This design was run with modified .lib files in place of the original ASAP7 PDK's. Gate delays, capacitances and power were changed (see the excerpt below), so these are not the results of the original ASAP7. The PDK's .lef, .gds and wire RC files are unchanged.

--- src/rtl/fetch_insn_queue.sv ---
// fetch_insn_queue: buffers 64-bit instruction beats from the Sysbus response
// channel together with their PCs and hands decode one 32-bit instruction per
// cycle over a valid/ready handshake. A redirect flushes the queue, discards the
// remainder of the in-flight line and restarts at the new PC.
//
// Ports:
//   clk          rising-edge clock
//   reset        asynchronous active-low reset
//   bus_respcyc  response beat valid
//   bus_resp     response beat: [31:0] insn at beat PC, [63:32] insn at beat PC + 4
//   bus_resptag  response tag (not used by this block)
//   bus_respack  beat accepted this cycle (combinational)
//   redirect     one-cycle pulse, restart fetch at redirect_pc
//   redirect_pc  new PC, [1:0] ignored
//   insn_valid   insn / insn_pc valid
//   insn         instruction word
//   insn_pc      PC of insn
//   insn_ready   decode consumes insn this cycle
`timescale 1ns/1ps
module fetch_insn_queue #(
  parameter int unsigned BUS_DATA_WIDTH = 64,
  parameter int unsigned BUS_TAG_WIDTH  = 13,
  parameter int unsigned DEPTH          = 8,
  parameter int unsigned BEATS_PER_LINE = 8
) (
  input  logic                      clk,
  input  logic                      reset,
  input  logic                      bus_respcyc,
  input  logic [BUS_DATA_WIDTH-1:0] bus_resp,
  input  logic [BUS_TAG_WIDTH-1:0]  bus_resptag,
  output logic                      bus_respack,
  input  logic                      redirect,
  input  logic [63:0]               redirect_pc,
  output logic                      insn_valid,
  output logic [31:0]               insn,
  output logic [63:0]               insn_pc,
  input  logic                      insn_ready
);

  localparam int unsigned PC_W  = 64;
  localparam int unsigned INS_W = 32;
  localparam int unsigned PTR_W = $clog2(DEPTH);
  localparam int unsigned CNT_W = PTR_W + 1;
  localparam int unsigned IDX_W = $clog2(BEATS_PER_LINE);
  localparam int unsigned DRP_W = IDX_W + 1;

  logic [BUS_DATA_WIDTH-1:0] mem_data [DEPTH];
  logic [PC_W-1:0]           mem_pc   [DEPTH];

  logic [PTR_W-1:0] rd_ptr, wr_ptr;
  logic [CNT_W-1:0] count;
  logic             half;
  logic [IDX_W-1:0] beat_idx;
  logic [DRP_W-1:0] drop_cnt;
  logic [PC_W-1:0]  beat_pc;
  logic             skip_low;

  logic accept_c, push_c, drop_c, fire_c, pop_c;

  // Tag and the two low PC bits carry no information for this block.
  logic unused_ok;
  assign unused_ok = ^{bus_resptag, redirect_pc[1:0]};

  // Ack while dropping the tail of an abandoned line, or while there is room.
  // No bypass: a pop in the same cycle does not make room for a full queue.
  assign bus_respack = bus_respcyc & reset & ~redirect &
                       ((drop_cnt != '0) | (count < CNT_W'(DEPTH)));
  assign accept_c    = bus_respcyc & bus_respack;
  assign drop_c      = accept_c & (drop_cnt != '0);
  assign push_c      = accept_c & (drop_cnt == '0);
  assign fire_c      = insn_valid & insn_ready;
  assign pop_c       = fire_c & half;

  // Head-of-queue presentation; zero when empty so outputs are clean after reset.
  always_comb begin
    insn_valid = (count != '0);
    insn       = '0;
    insn_pc    = '0;
    if (insn_valid) begin
      insn    = half ? mem_data[rd_ptr][2*INS_W-1:INS_W] : mem_data[rd_ptr][INS_W-1:0];
      insn_pc = mem_pc[rd_ptr] + (half ? PC_W'(4) : PC_W'(0));
    end
  end

  // Beat storage.
  always_ff @(posedge clk) begin
    if (push_c) begin
      mem_data[wr_ptr] <= bus_resp;
      mem_pc[wr_ptr]   <= beat_pc;
    end
  end

  // Queue control, line tracking and redirect handling.
  always_ff @(posedge clk or negedge reset) begin
    if (!reset) begin
      rd_ptr   <= '0;
      wr_ptr   <= '0;
      count    <= '0;
      half     <= 1'b0;
      beat_idx <= '0;
      drop_cnt <= '0;
      beat_pc  <= '0;
      skip_low <= 1'b0;
    end else if (redirect) begin
      rd_ptr   <= wr_ptr;
      count    <= '0;
      half     <= 1'b0;
      beat_pc  <= {redirect_pc[PC_W-1:3], 3'b000};
      skip_low <= redirect_pc[2];
      // Beats still owed by the bus for the current line must be swallowed.
      drop_cnt <= (beat_idx == '0) ? '0 : DRP_W'(BEATS_PER_LINE) - DRP_W'(beat_idx);
      beat_idx <= '0;
    end else begin
      if (drop_c) begin
        drop_cnt <= drop_cnt - DRP_W'(1);
      end
      if (push_c) begin
        wr_ptr   <= wr_ptr + PTR_W'(1);
        beat_pc  <= beat_pc + PC_W'(8);
        beat_idx <= (beat_idx == IDX_W'(BEATS_PER_LINE - 1)) ? '0 : beat_idx + IDX_W'(1);
        skip_low <= 1'b0;
      end
      // First beat after a word-4 redirect enters an empty queue with its low insn skipped.
      if (push_c && skip_low) begin
        half <= 1'b1;
      end else if (fire_c) begin
        half <= ~half;
      end
      if (pop_c) begin
        rd_ptr <= rd_ptr + PTR_W'(1);
      end
      count <= count + CNT_W'(push_c) - CNT_W'(pop_c);
    end
  end

endmodule

--- config.mk ---
export PLATFORM = asap7
export DESIGN_NAME = fetch_insn_queue
export DESIGN_NICKNAME = d
export VERILOG_FILES = /design/src/rtl/fetch_insn_queue.sv
export SDC_FILE = /design/constraint.sdc
export NUM_CORES = 1
export LEC_CHECK = 0
export BUFFER_PORTS_ARGS = -buffer_cell BUFx2_ASAP7_75t_R
export CAP_MARGIN = 20
export CORE_MARGIN = 1
export CORE_UTILIZATION = 62
export CORNER = TC
export CTS_CLUSTER_DIAMETER = 50
export DETAILED_ROUTE_END_ITERATION = 16
export GPL_TIMING_DRIVEN = 0
export PLACE_DENSITY_LB_ADDON = 0.25
export SLEW_MARGIN = 40
export SYNTH_ARGS = -nofsm -noshare
export SYNTH_HDL_FRONTEND = slang
export SYNTH_SLANG_ARGS = --single-unit
export TC_NLDM_LIB_FILES = /design/modified/asap7sc7p5t_AO_RVT_TT_nldm_211120.lib /design/modified/asap7sc7p5t_INVBUF_RVT_TT_nldm_220122.lib /design/modified/asap7sc7p5t_OA_RVT_TT_nldm_211120.lib /design/modified/asap7sc7p5t_SIMPLE_RVT_TT_nldm_211120.lib /design/modified/asap7sc7p5t_SEQ_RVT_TT_nldm_220123.lib
export TNS_END_PERCENT = 5
--- constraint.sdc ---
# times in ps, capacitances in fF
create_clock -name clk -period 801 [get_ports clk]
set_input_delay 0 -clock clk [delete_from_list [all_inputs] [get_ports clk]]
set_output_delay 0 -clock clk [all_outputs]
set_load 1 [all_outputs]
--- asap7_excerpts/config.mk ---
# Excerpt of asap7/config.mk
# A value set with ?= is a default, which the design's own settings replace.
export DONT_USE_CELLS          = *x1p*_ASAP7* *xp*_ASAP7*
export DONT_USE_CELLS          += SDF* ICG*
export IO_PLACER_H             ?= M4
export IO_PLACER_V             ?= M5
export MIN_ROUTING_LAYER       ?= M2
export MIN_CLK_ROUTING_LAYER   ?= M4
export MAX_ROUTING_LAYER       ?= M7
--- asap7_excerpts/tech.lef ---
# Excerpt of asap7/lef/asap7_tech_1x_201209.lef
LAYER M2
  TYPE ROUTING ;
  DIRECTION HORIZONTAL ;
  WIDTH 0.018 ;
  PITCH 0.045 0.036 ;
END M2
LAYER M3
  TYPE ROUTING ;
  DIRECTION VERTICAL ;
  PITCH 0.036 ;
  WIDTH 0.018 ;
END M3
LAYER M4
  TYPE ROUTING ;
  DIRECTION HORIZONTAL ;
  PITCH 0.048 ;
  WIDTH 0.024 ;
END M4
LAYER M5
  TYPE ROUTING ;
  DIRECTION VERTICAL ;
  PITCH 0.048 ;
  WIDTH 0.024 ;
END M5
LAYER M6
  TYPE ROUTING ;
  DIRECTION HORIZONTAL ;
  PITCH 0.064 ;
  WIDTH 0.032 ;
END M6
LAYER M7
  TYPE ROUTING ;
  DIRECTION VERTICAL ;
  PITCH 0.064 ;
  WIDTH 0.032 ;
  TYPE ROUTING ;
  DIRECTION VERTICAL ;
END M7
# Excerpt of asap7/lef/asap7sc7p5t_28_R_1x_220121a.lef
SITE asap7sc7p5t
  CLASS CORE ;
  SIZE 0.054 BY 0.270 ;
END asap7sc7p5t
--- asap7_excerpts/setRC.tcl ---
# Excerpt of asap7/setRC.tcl
# Resistance in kohm and capacitance in fF, per um of wire. Final timing uses extracted values instead.
set_layer_rc -layer M2 -resistance 4.62311E-02 -capacitance 1.84542E-01
set_layer_rc -layer M3 -resistance 3.63251E-02 -capacitance 1.53955E-01
set_layer_rc -layer M4 -resistance 2.03083E-02 -capacitance 1.89434E-01
set_layer_rc -layer M5 -resistance 1.93005E-02 -capacitance 1.71593E-01
set_layer_rc -layer M6 -resistance 1.18619E-02 -capacitance 1.76146E-01
set_layer_rc -layer M7 -resistance 1.25311E-02 -capacitance 1.47030E-01
set_wire_rc -signal -resistance 3.23151E-02 -capacitance 1.73323E-01
set_wire_rc -clock -resistance 5.13971E-02 -capacitance 1.44549E-01
--- asap7_excerpts/modified/cells.lib ---
/* Modified .lib (not the original ASAP7 values) */
/* An excerpt, not the whole library; the values are the modified ones that the flow read. It holds,
   for a selection of cell families, the type with the most total area after synthesis. Some cells
   of the worst setup path after synthesis are included. Delay tables are given for some arcs of
   that path, cut to the rows and columns near its slews and loads. Of an arc's conditions, only
   those that set its delay on the path are kept. Further tables are examples, with their first few
   index points only. Units and nominal conditions, the same in each file, are given once.
   Everything else is left out. */
/* /design/modified/asap7sc7p5t_AO_RVT_TT_nldm_211120.lib (modified) */
library (asap7sc7p5t_AO_RVT_TT_nldm_211120) {
  delay_model : table_lookup;
  capacitive_load_unit (1,ff);
  leakage_power_unit : "1pW";
  time_unit : "1ps";
  voltage_unit : "1V";
  input_threshold_pct_fall : 50;
  input_threshold_pct_rise : 50;
  nom_voltage : 0.7;
  output_threshold_pct_fall : 50;
  output_threshold_pct_rise : 50;
  slew_lower_threshold_pct_fall : 10;
  slew_lower_threshold_pct_rise : 10;
  slew_upper_threshold_pct_fall : 90;
  slew_upper_threshold_pct_rise : 90;
  lu_table_template (delay_template_7x7_x1) {
    variable_1 : input_net_transition;
    variable_2 : total_output_net_capacitance;
  }
  cell (AO21x1_ASAP7_75t_R) {
    area : 0.08748;
    leakage_power () {
      value : 124.973;
    }
    pin (Y) {
      direction : output;
      function : "(A1 * A2) + (B)";
      timing () {
        related_pin : "A1";
        timing_sense : positive_unate;
        timing_type : combinational;
        cell_rise (delay_template_7x7_x1) {
          index_1 ("5, 10");
          index_2 ("0.72, 1.44, 2.88");
          values ( \
            "24.0648, 28.788, 37.3708", \
            "25.6638, 30.3848, 38.9596" \
          );
        }
      }
    }
    pin (A1) {
      direction : input;
      capacitance : 0.505983;
    }
    pin (A2) {
      direction : input;
      capacitance : 0.518718;
    }
    pin (B) {
      direction : input;
      capacitance : 0.519371;
    }
  }
}
/* /design/modified/asap7sc7p5t_INVBUF_RVT_TT_nldm_220122.lib (modified) */
library (asap7sc7p5t_INVBUF_RVT_TT_nldm_211120) {
  lu_table_template (delay_template_7x7_x1) {
    variable_1 : input_net_transition;
    variable_2 : total_output_net_capacitance;
  }
  cell (BUFx2_ASAP7_75t_R) {
    area : 0.0729;
    leakage_power () {
      value : 154.161;
    }
    pin (Y) {
      direction : output;
      function : "A";
      timing () {
        related_pin : "A";
        timing_sense : positive_unate;
        timing_type : combinational;
        cell_rise (delay_template_7x7_x1) {
          index_1 ("40, 80");
          index_2 ("2.88, 5.76, 11.52");
          values ( \
            "46.8704, 56.0556, 73.5021", \
            "58.1169, 67.3687, 84.909" \
          );
        }
      }
    }
    pin (A) {
      direction : input;
      capacitance : 0.491537;
    }
  }
  cell (INVx1_ASAP7_75t_R) {
    area : 0.04374;
    leakage_power () {
      value : 30.6953;
    }
    pin (Y) {
      direction : output;
      function : "!A";
      timing () {
        related_pin : "A";
        timing_sense : negative_unate;
        timing_type : combinational;
        cell_rise (delay_template_7x7_x1) {
          index_1 ("5, 10");
          index_2 ("0.72, 1.44, 2.88");
          values ( \
            "13.1236, 18.6984, 29.5934", \
            "16.5288, 22.0702, 32.8945" \
          );
        }
      }
    }
    pin (A) {
      direction : input;
      capacitance : 0.663323;
    }
  }
}
/* /design/modified/asap7sc7p5t_OA_RVT_TT_nldm_211120.lib (modified) */
library (asap7sc7p5t_OA_RVT_TT_nldm_211120) {
  lu_table_template (delay_template_7x7_x1) {
    variable_1 : input_net_transition;
    variable_2 : total_output_net_capacitance;
  }
  power_lut_template (power_template_7x7_x1) {
    variable_1 : input_transition_time;
    variable_2 : total_output_net_capacitance;
  }
  cell (OA211x2_ASAP7_75t_R) {
    area : 0.11664;
    leakage_power () {
      value : 85.5608;
    }
    pin (Y) {
      direction : output;
      function : "(A1 * B * C) + (A2 * B * C)";
      timing () {
        related_pin : "A1";
        timing_sense : positive_unate;
        timing_type : combinational;
        cell_rise (delay_template_7x7_x1) {
          index_1 ("5, 10, 20");
          index_2 ("1.44, 2.88, 5.76");
          values ( \
            "32.5615, 37.7435, 46.3954", \
            "34.3055, 39.494, 48.1356", \
            "38.1364, 43.3061, 51.9222" \
          );
        }
      }
      internal_power () {
        related_pin : "C";
        when : "(!A1 * A2 * B)";
        rise_power (power_template_7x7_x1) {
          index_1 ("5, 10");
          index_2 ("1.44, 2.88, 5.76");
          values ( \
            "0.191574, 0.197866, 0.205906", \
            "0.189567, 0.196001, 0.204594" \
          );
        }
      }
    }
    pin (A1) {
      direction : input;
      capacitance : 0.58571;
    }
    pin (A2) {
      direction : input;
      capacitance : 0.62029;
    }
    pin (B) {
      direction : input;
      capacitance : 0.472574;
    }
    pin (C) {
      direction : input;
      capacitance : 0.485345;
    }
  }
}
/* /design/modified/asap7sc7p5t_SIMPLE_RVT_TT_nldm_211120.lib (modified) */
library (asap7sc7p5t_SIMPLE_RVT_TT_nldm_211120) {
  lu_table_template (delay_template_7x7_x1) {
    variable_1 : input_net_transition;
    variable_2 : total_output_net_capacitance;
  }
  power_lut_template (power_template_7x7_x1) {
    variable_1 : input_transition_time;
    variable_2 : total_output_net_capacitance;
  }
  cell (AND2x2_ASAP7_75t_R) {
    area : 0.08748;
    leakage_power () {
      value : 94.3652;
    }
    pin (Y) {
      direction : output;
      function : "(A * B)";
      timing () {
        related_pin : "B";
        timing_sense : positive_unate;
        timing_type : combinational;
        cell_rise (delay_template_7x7_x1) {
          index_1 ("5, 10, 20");
          index_2 ("1.44, 2.88");
          values ( \
            "30.2443, 35.8795", \
            "32.8255, 38.4499", \
            "37.5806, 43.1635" \
          );
        }
      }
    }
    pin (A) {
      direction : input;
      capacitance : 0.434993;
    }
    pin (B) {
      direction : input;
      capacitance : 0.47369;
    }
  }
  cell (FAx1_ASAP7_75t_R) {
    area : 0.20412;
    leakage_power () {
      value : 210.067;
    }
    pin (CON) {
      direction : output;
      function : "(!A * !B) + (!A * !CI) + (!B * !CI)";
      timing () {
        related_pin : "B";
        timing_sense : negative_unate;
        timing_type : combinational;
        when : "(!A * CI)";
        cell_rise (delay_template_7x7_x1) {
          index_1 ("20, 40, 80");
          index_2 ("0.72, 1.44");
          values ( \
            "45.5599, 56.2153", \
            "56.8284, 67.6739", \
            "73.9698, 88.3025" \
          );
        }
      }
    }
    pin (SN) {
      direction : output;
      function : "(A * B * !CI) + (A * !B * CI) + (!A * B * CI) + (!A * !B * !CI)";
    }
    pin (A) {
      direction : input;
      capacitance : 2.13754;
    }
    pin (B) {
      direction : input;
      capacitance : 2.33615;
    }
    pin (CI) {
      direction : input;
      capacitance : 1.74852;
    }
  }
  cell (NAND2x1_ASAP7_75t_R) {
    area : 0.08748;
    leakage_power () {
      value : 64.7772;
    }
    pin (Y) {
      direction : output;
      function : "(!A) + (!B)";
      timing () {
        related_pin : "A";
        timing_sense : negative_unate;
        timing_type : combinational;
        cell_rise (delay_template_7x7_x1) {
          index_1 ("5, 10");
          index_2 ("0.72, 1.44, 2.88");
          values ( \
            "14.8393, 19.0781, 27.3456", \
            "17.2923, 21.6702, 29.9102" \
          );
        }
      }
      internal_power () {
        related_pin : "B";
        rise_power (power_template_7x7_x1) {
          index_1 ("5, 10, 20");
          index_2 ("0.72, 1.44, 2.88");
          values ( \
            "0.250125, 0.260074, 0.268133", \
            "0.240284, 0.24808, 0.257097", \
            "0.23055, 0.236482, 0.245466" \
          );
        }
      }
    }
    pin (A) {
      direction : input;
      capacitance : 1.0793;
    }
    pin (B) {
      direction : input;
      capacitance : 1.07946;
    }
  }
  cell (NOR2x1_ASAP7_75t_R) {
    area : 0.08748;
    leakage_power () {
      value : 49.2377;
    }
    pin (Y) {
      direction : output;
      function : "(!A * !B)";
      timing () {
        related_pin : "B";
        timing_sense : negative_unate;
        timing_type : combinational;
        cell_fall (delay_template_7x7_x1) {
          index_1 ("20, 40, 80");
          index_2 ("2.88, 5.76, 11.52");
          values ( \
            "28.6085, 42.1906, 69.1472", \
            "37.7342, 52.4071, 79.2985", \
            "50.5503, 70.1317, 100.392" \
          );
        }
      }
    }
    pin (A) {
      direction : input;
      capacitance : 1.1015;
    }
    pin (B) {
      direction : input;
      capacitance : 1.1189;
    }
  }
  cell (OR3x1_ASAP7_75t_R) {
    area : 0.08748;
    leakage_power () {
      value : 79.0292;
    }
    pin (Y) {
      direction : output;
      function : "(A) + (B) + (C)";
      timing () {
        related_pin : "A";
        timing_sense : positive_unate;
        timing_type : combinational;
        cell_rise (delay_template_7x7_x1) {
          index_1 ("5, 10, 20");
          index_2 ("0.72, 1.44, 2.88");
          values ( \
            "21.4206, 26.3476, 35.7109", \
            "24.1184, 29.0362, 38.4143", \
            "28.7472, 33.6769, 43.0652" \
          );
        }
      }
    }
    pin (A) {
      direction : input;
      capacitance : 0.715726;
    }
    pin (B) {
      direction : input;
      capacitance : 0.669205;
    }
    pin (C) {
      direction : input;
      capacitance : 0.669551;
    }
  }
  cell (TIEHIx1_ASAP7_75t_R) {
    area : 0.04374;
    leakage_power () {
      value : 0.534868;
    }
    pin (H) {
      direction : output;
      function : "1";
    }
  }
  cell (XNOR2x2_ASAP7_75t_R) {
    area : 0.16038;
    leakage_power () {
      value : 236.537;
    }
    pin (Y) {
      direction : output;
      function : "(A * B) + (!A * !B)";
      timing () {
        related_pin : "B";
        timing_sense : negative_unate;
        timing_type : combinational;
        when : "!A";
        cell_rise (delay_template_7x7_x1) {
          index_1 ("10, 20");
          index_2 ("1.44, 2.88");
          values ( \
            "45.7956, 50.8474", \
            "50.3922, 55.4822" \
          );
        }
      }
    }
    pin (A) {
      direction : input;
      capacitance : 1.20609;
    }
    pin (B) {
      direction : input;
      capacitance : 1.16603;
    }
  }
}
/* /design/modified/asap7sc7p5t_SEQ_RVT_TT_nldm_220123.lib (modified) */
library (asap7sc7p5t_SEQ_RVT_TT_nldm_220123) {
  lu_table_template (delay_template_7x7) {
    variable_1 : input_net_transition;
    variable_2 : total_output_net_capacitance;
  }
  power_lut_template (passive_power_template_7x1) {
    variable_1 : input_transition_time;
  }
  cell (DFFASRHQNx1_ASAP7_75t_R) {
    area : 0.37908;
    pin (QN) {
      direction : output;
      function : "IQN";
      timing () {
        related_pin : "CLK";
        timing_sense : non_unate;
        timing_type : rising_edge;
        cell_rise (delay_template_7x7) {
          index_1 ("5, 10");
          index_2 ("2.88, 5.76");
          values ( \
            "117.653, 143.187", \
            "120.782, 146.318" \
          );
        }
      }
    }
    pin (CLK) {
      direction : input;
      capacitance : 0.518447;
    }
    pin (D) {
      direction : input;
      capacitance : 0.62908;
    }
    pin (RESETN) {
      direction : input;
      capacitance : 0.828565;
    }
    pin (SETN) {
      direction : input;
      capacitance : 1.20898;
    }
    ff (IQN,IQNN) {
      clear : "!SETN";
      clocked_on : "CLK";
      next_state : "!D";
      preset : "!RESETN";
    }
  }
  cell (DFFHQNx1_ASAP7_75t_R) {
    area : 0.2916;
    leakage_power () {
      value : 151.626;
    }
    pin (QN) {
      direction : output;
      function : "IQN";
    }
    pin (CLK) {
      direction : input;
      capacitance : 0.531704;
      internal_power () {
        when : "(!D * !QN)";
        fall_power (passive_power_template_7x1) {
          index_1 ("5, 10, 20");
          values ( \
            "0.407424, 0.404988, 0.400799" \
          );
        }
      }
    }
    pin (D) {
      direction : input;
      capacitance : 0.625881;
    }
    ff (IQN,IQNN) {
      clocked_on : "CLK";
      next_state : "!D";
    }
  }
}
(results with the modified .lib)
Cells and area after synthesis, for the excerpt's cell types:

Cells by type
* DFFHQNx1: count 1000, total area 291.600 µm²
* NAND2x1: count 835, total area 73.046 µm²
* OA211x2: count 488, total area 56.920 µm²
* AO21x1: count 633, total area 55.375 µm²
* BUFx2: count 483, total area 35.211 µm²
* AND2x2: count 352, total area 30.793 µm²
* OR3x1: count 352, total area 30.793 µm²
* DFFASRHQNx1: count 80, total area 30.326 µm²
* NOR2x1: count 309, total area 27.031 µm²
* INVx1: count 572, total area 25.019 µm²
* XNOR2x2: count 13, total area 2.085 µm²
* FAx1: count 1, total area 0.204 µm²
* TIEHIx1: count 1, total area 0.044 µm²
* types not in the excerpt (28): count 841, total area 88.165 µm²
* total: count 5960, total area 746.613 µm²

Slew, load and delay along the worst setup path after synthesis:

OpenSTA, ideal clock, no wires.

* kind: flip-flop to flip-flop
* clock arrival at the launching flip-flop: 0.0 ps

Arc by arc
* DFFASRHQNx1: timing arc CLK->QN, edges rise->rise, input slew 0.0 ps, load 3.64 fF, arc delay 121.2 ps
* AND4x1: timing arc B->Y, edges rise->rise, input slew 82.6 ps, load 1.93 fF, arc delay 76.6 ps
* AND5x1: timing arc E->Y, edges rise->rise, input slew 41.1 ps, load 2.59 fF, arc delay 82.5 ps
* BUFx2: timing arc A->Y, edges rise->rise, input slew 51.9 ps, load 5.56 fF, arc delay 58.8 ps
* BUFx2: timing arc A->Y, edges rise->rise, input slew 43.6 ps, load 5.77 fF, arc delay 57.1 ps
* NOR2x1: timing arc B->Y, edges rise->fall, input slew 44.6 ps, load 3.10 fF, arc delay 40.4 ps
* FAx1: timing arc B->CON, edges fall->rise, input slew 60.7 ps, load 1.17 fF, arc delay 73.5 ps
* XNOR2x2: timing arc B->Y, edges rise->fall, input slew 91.2 ps, load 1.04 fF, arc delay 73.7 ps
* XNOR2x2: timing arc B->Y, edges fall->rise, input slew 18.2 ps, load 0.47 fF, arc delay 46.1 ps
* AND2x2: timing arc B->Y, edges rise->rise, input slew 15.3 ps, load 0.63 fF, arc delay 32.2 ps

* arrival: 662.2 ps
* data required time: 759.0 ps
* slack: 96.8 ps

(results with the modified .lib)
==> insert_results.sql <==
INSERT INTO impl_metrics (metric_group, metric, value, unit) VALUES
('clock_network', 'tritoncts', 'done', ''),
('clock_network', 'postCtsSetupBuffers', '0', ''),
('yosys', 'synth_area_leaders', 'DFFHQNx1_ASAP7_75t_R (39%), NAND2x1_ASAP7_75t_R (9.8%), OA211x2_ASAP7_75t_R (7.6%)', ''),
('pwr', 'p_comb_share', '45.7', '%'),
('sta', 'max_clock_freq', '1.26', 'GHz'),
('sta', 'final_setup_vio_count', '0', ''),
('pwr', 'power.static_leakage', '608', 'nW'),
('yosys', 'yosys.area.top_type', 'DFFHQNx1_ASAP7_75t_R', ''),
('routing', 'detailroute.wirelength.m3', '11400', 'um'),
('pwr', 'cellPowerDensity', '8240', 'nW/um^2'),
('routing', 'drt-total-wl', '22800', 'um'),
('clock_network', 'cts-htree-levels', '3', ''),
('yosys', 'yosysUniqueCellTypes', '41', ''),
('pwr', 'power.clock.fraction', '19.9', '%'),
('min_path', 'worstHoldPathType', 'input pin to flip-flop', ''),
('grt', 'grt_start_max_net_pins', '38', ''),
('grt', 'wire_length_of_the_first_global_routing_pass', '32500', 'um'),
('clock_network', 'cts_made_buffers', '66', ''),
('floorplan', 'std_cell_rows', '128', ''),
('routing', 'post_drt_via_cell_ratio', '8.33', ''),
('sta', 'finalHoldViolCount', '0', ''),
('finish', 'final_net_count', '7212', ''),
('yosys', 'top_cell_type_s_share_of_synthesized_area', '39.1', '%'),
('sta', 'relSlewSlack', '39.8', '%'),
('critical_path', 'critical_path.max_fanout', '37', ''),
('critical_path', 'critical_path.startpoint_type', 'input pin', ''),
('pwr', 'power.switching_fraction', '36.1', '%'),
('yosys', 'synth_area', '747', 'um^2'),
('clock_network', 'clkTransAtPathRegs', '26', 'ps'),
('yosys', 'postSynthRegisterBits', '1080', ''),
('finish', 'number_of_inserted_diodes', '0', ''),
('sta', 'worst_pin_slew', '193', 'ps'),
('floorplan', 'core_area', '1200', 'um^2'),
('finish', 'drive_gt1_share', '41.0', '%'),
('floorplan', 'die_height', '36.7', 'um'),
('yosys', 'ys_dominant_reg_cell', 'DFFHQNx1_ASAP7_75t_R', ''),
('critical_path', 'timing.setup.critical_path_class', 'input pin to flip-flop', ''),
('sta', 'final_critical_path_setup_slack', '10.2', 'ps'),
('sta', 'layout_worst_path_cycle_share', '98.7', '%'),
('clock_network', 'clock-sinks', '1080', ''),
('finish', 'syn_to_final_growth', '14.9', '%'),
('placed_design', 'buffer_ports.inserted', '225', ''),
('yosys', 'number_of_instances_in_the_synthesized_netlist', '5960', ''),
('floorplan', 'starting_utilization_of_the_core_area', '62.3', '%'),
('pwr', 'power_frac_seq', '34.4', '%'),
('critical_path', 'critical-path-top-cell-by-count', 'BUFx2_ASAP7_75t_R', ''),
('sta', 'rsz0062_at_grt', 'true', ''),
('routing', 'first_pass_iters', '4', ''),
('sta', 'finalMaxSlewViolations', '0', ''),
('routing', 'm2Wirelength', '6630', 'um'),
('critical_path', 'cp_top_family', 'buffers and inverters', ''),
('yosys', 'synth_sequential_area_ratio', '43.1', '%'),
('critical_path', 'worst_ep_required_time', '933', 'ps'),
('routing', 'drt_iter0_drc', '1517', ''),
('critical_path', 'critical_path.cell_chain', 'BUFx2, BUFx2, BUFx2, BUFx8, BUFx2, BUFx2, BUFx2, BUFx24, NAND2x1, OR5x1, OR3x1, NOR2x1, BUFx2, BUFx2, OA21x2', ''),
('floorplan', 'die_area', '1350', 'um^2'),
('flow_run', 'maxCapViolCount', '0', ''),
('floorplan', 'top_level_ports', '244', ''),
('sta', 'min_period', '791', 'ps'),
('routing', 'wl_m4', '3710', 'um'),
('placed_design', 'placed_cell_area', '777', 'um^2'),
('critical_path', 'cpPeakStageDelay', '116', 'ps'),
('routing', 'route.vias.total', '61976', ''),
('outcome', 'run_status', 'complete, no violations', ''),
('placed_design', 'place.detailed.hpwl', '15700', 'um'),
('critical_path', 'worst-path-buf-inv', '10', ''),
('yosys', 'ys.warnings.count', '1', ''),
('routing', 'routed_wire_length_per_instance', '3.06', 'um'),
('placed_design', 'finalWeightedCongestion', '0.627', ''),
('clock_network', 'clock-root-buffer', 'BUFx8_ASAP7_75t_R', ''),
('sta', 'finClkSkew', '18.1', 'ps');
==> power groups by stage <==
stage	clock [W]	sequential, W	combinational [W]
5_1_grt	0.00144	0.00246	0.00331
2_1_floorplan	0	0.00243	0.00261
3_3_place_gp	0	0.00246	0.00300
4_1_cts	0.00139	0.00242	0.00316
3_5_place_dp	0	0.00247	0.00303
6_report	0.00141	0.00243	0.00323
==> path summary, 6_finish.rpt <==
kind                                  from       endpoint  slack (ps)  cells past startpoint
setup / recovery                     reset  mem_pc[7][42]          10                     15
hold / removal             redirect_pc[33]    beat_pc[33]          11                      7
min in group asynchronous            reset    beat_pc[50]          37                      8
max in group asynchronous            reset    beat_pc[46]         670                      8
setup reg to reg               beat_pc[11]    beat_pc[38]          13                      9
hold reg to reg              mem_pc[0][51]  mem_pc[0][51]          98                      1
==> timing repair <==
action | 4_1_cts | 5_1_grt
hold buffers | 722 | 0
hold endpoints to repair | 661 | 0
resized for setup | 3 | 11
endpoints found under the setup margin | 72 | 56
==> metrics by stage <==
| stage | util, % | setup TNS, ps | std cells | hold WS, ps | total power, W |
|---|---|---|---|---|---|
| after floorplan | - | 0 | 6040 | -38.3 | 0.00504 |
| after global placement | 64.8 | -76327 | 6586 | 33.9 | 0.00546 |
| after detailed placement | 64.8 | 0 | 6590 | -4.67 | 0.00550 |
| after CTS | 71.6 | 0 | 7431 | 0.856 | 0.00698 |
| after global routing | 71.6 | 0 | 7437 | 4.34 | 0.00721 |
| final | 71.6 | 0 | 7437 | 10.6 | 0.00707 |
==> registers in the layout, summed over array words and instances (netlist names) <==
name,count
beat_pc,61
drop_cnt,4
rd_ptr,3
mem_pc,488
wr_ptr,3
half,1
mem_data,512
skip_low,1
beat_idx,3
count,4
==> cell type report <==
| cell class | count | area [um^2] | area share, % |
|---|---|---|---|
| Buffer | 494 | 36.6 | 4.26 |
| Clock buffer | 101 | 26.1 | 3.05 |
| Clock inverter | 18 | 1.60 | 0.187 |
| Inverter | 573 | 25.1 | 2.93 |
| Multi-Input combinational cell | 3811 | 363 | 42.3 |
| Sequential cell | 1080 | 322 | 37.5 |
| Tap cell | 321 | 9.36 | 1.09 |
| Tie cell | 82 | 3.59 | 0.418 |
| Timing Repair Buffer | 957 | 70.6 | 8.23 |
==> per-layer routing <==
metal | share of wire, % | GRT usage, % | vias to the layer above
M7 | 0.053 | 0.103 | -
M6 | 0.14 | 0.110 | 5
M3 | 50 | 42.7 | 6159
M4 | 16 | 5.79 | 680
M5 | 4.3 | 5.33 | 34
M1 | - | - | 21929
M2 | 29 | 41.6 | 33169
==> worst register-to-register path, delay by kind of cell (launching register included) <==
kind | cells | stage delay, ps
compound gates | 2 | 90
buf+inv | 3 | 127
flops | 1 | 144
simple gates | 4 | 408
==> synthesized netlist by cell type (all sizes together) (24+ instances only) <==
cell and n:
AOI21 82, BUF 494, AND3 121, DFFASRHQN 80
NAND2 835, NOR2 309, OR4 32, OA211 488
AND2 352, OA21 456, OR2 24, OR3 354
INV 573, DFFHQN 1000, AO21 634
==> cell families after synthesis <==
kind of cell	count (synthesis)	synth area share, %
adders and majority gates	1	0.0273
AOI/OAI and AO/OA	1737	24.0
xor gates and xnor gates	16	0.344
DFF	1080	43.1
and+or+nand+nor	2057	24.3
other	2	0.0117
buffers and inverters	1067	8.24
No activity file was read; power rests on OpenSTA's default activity.
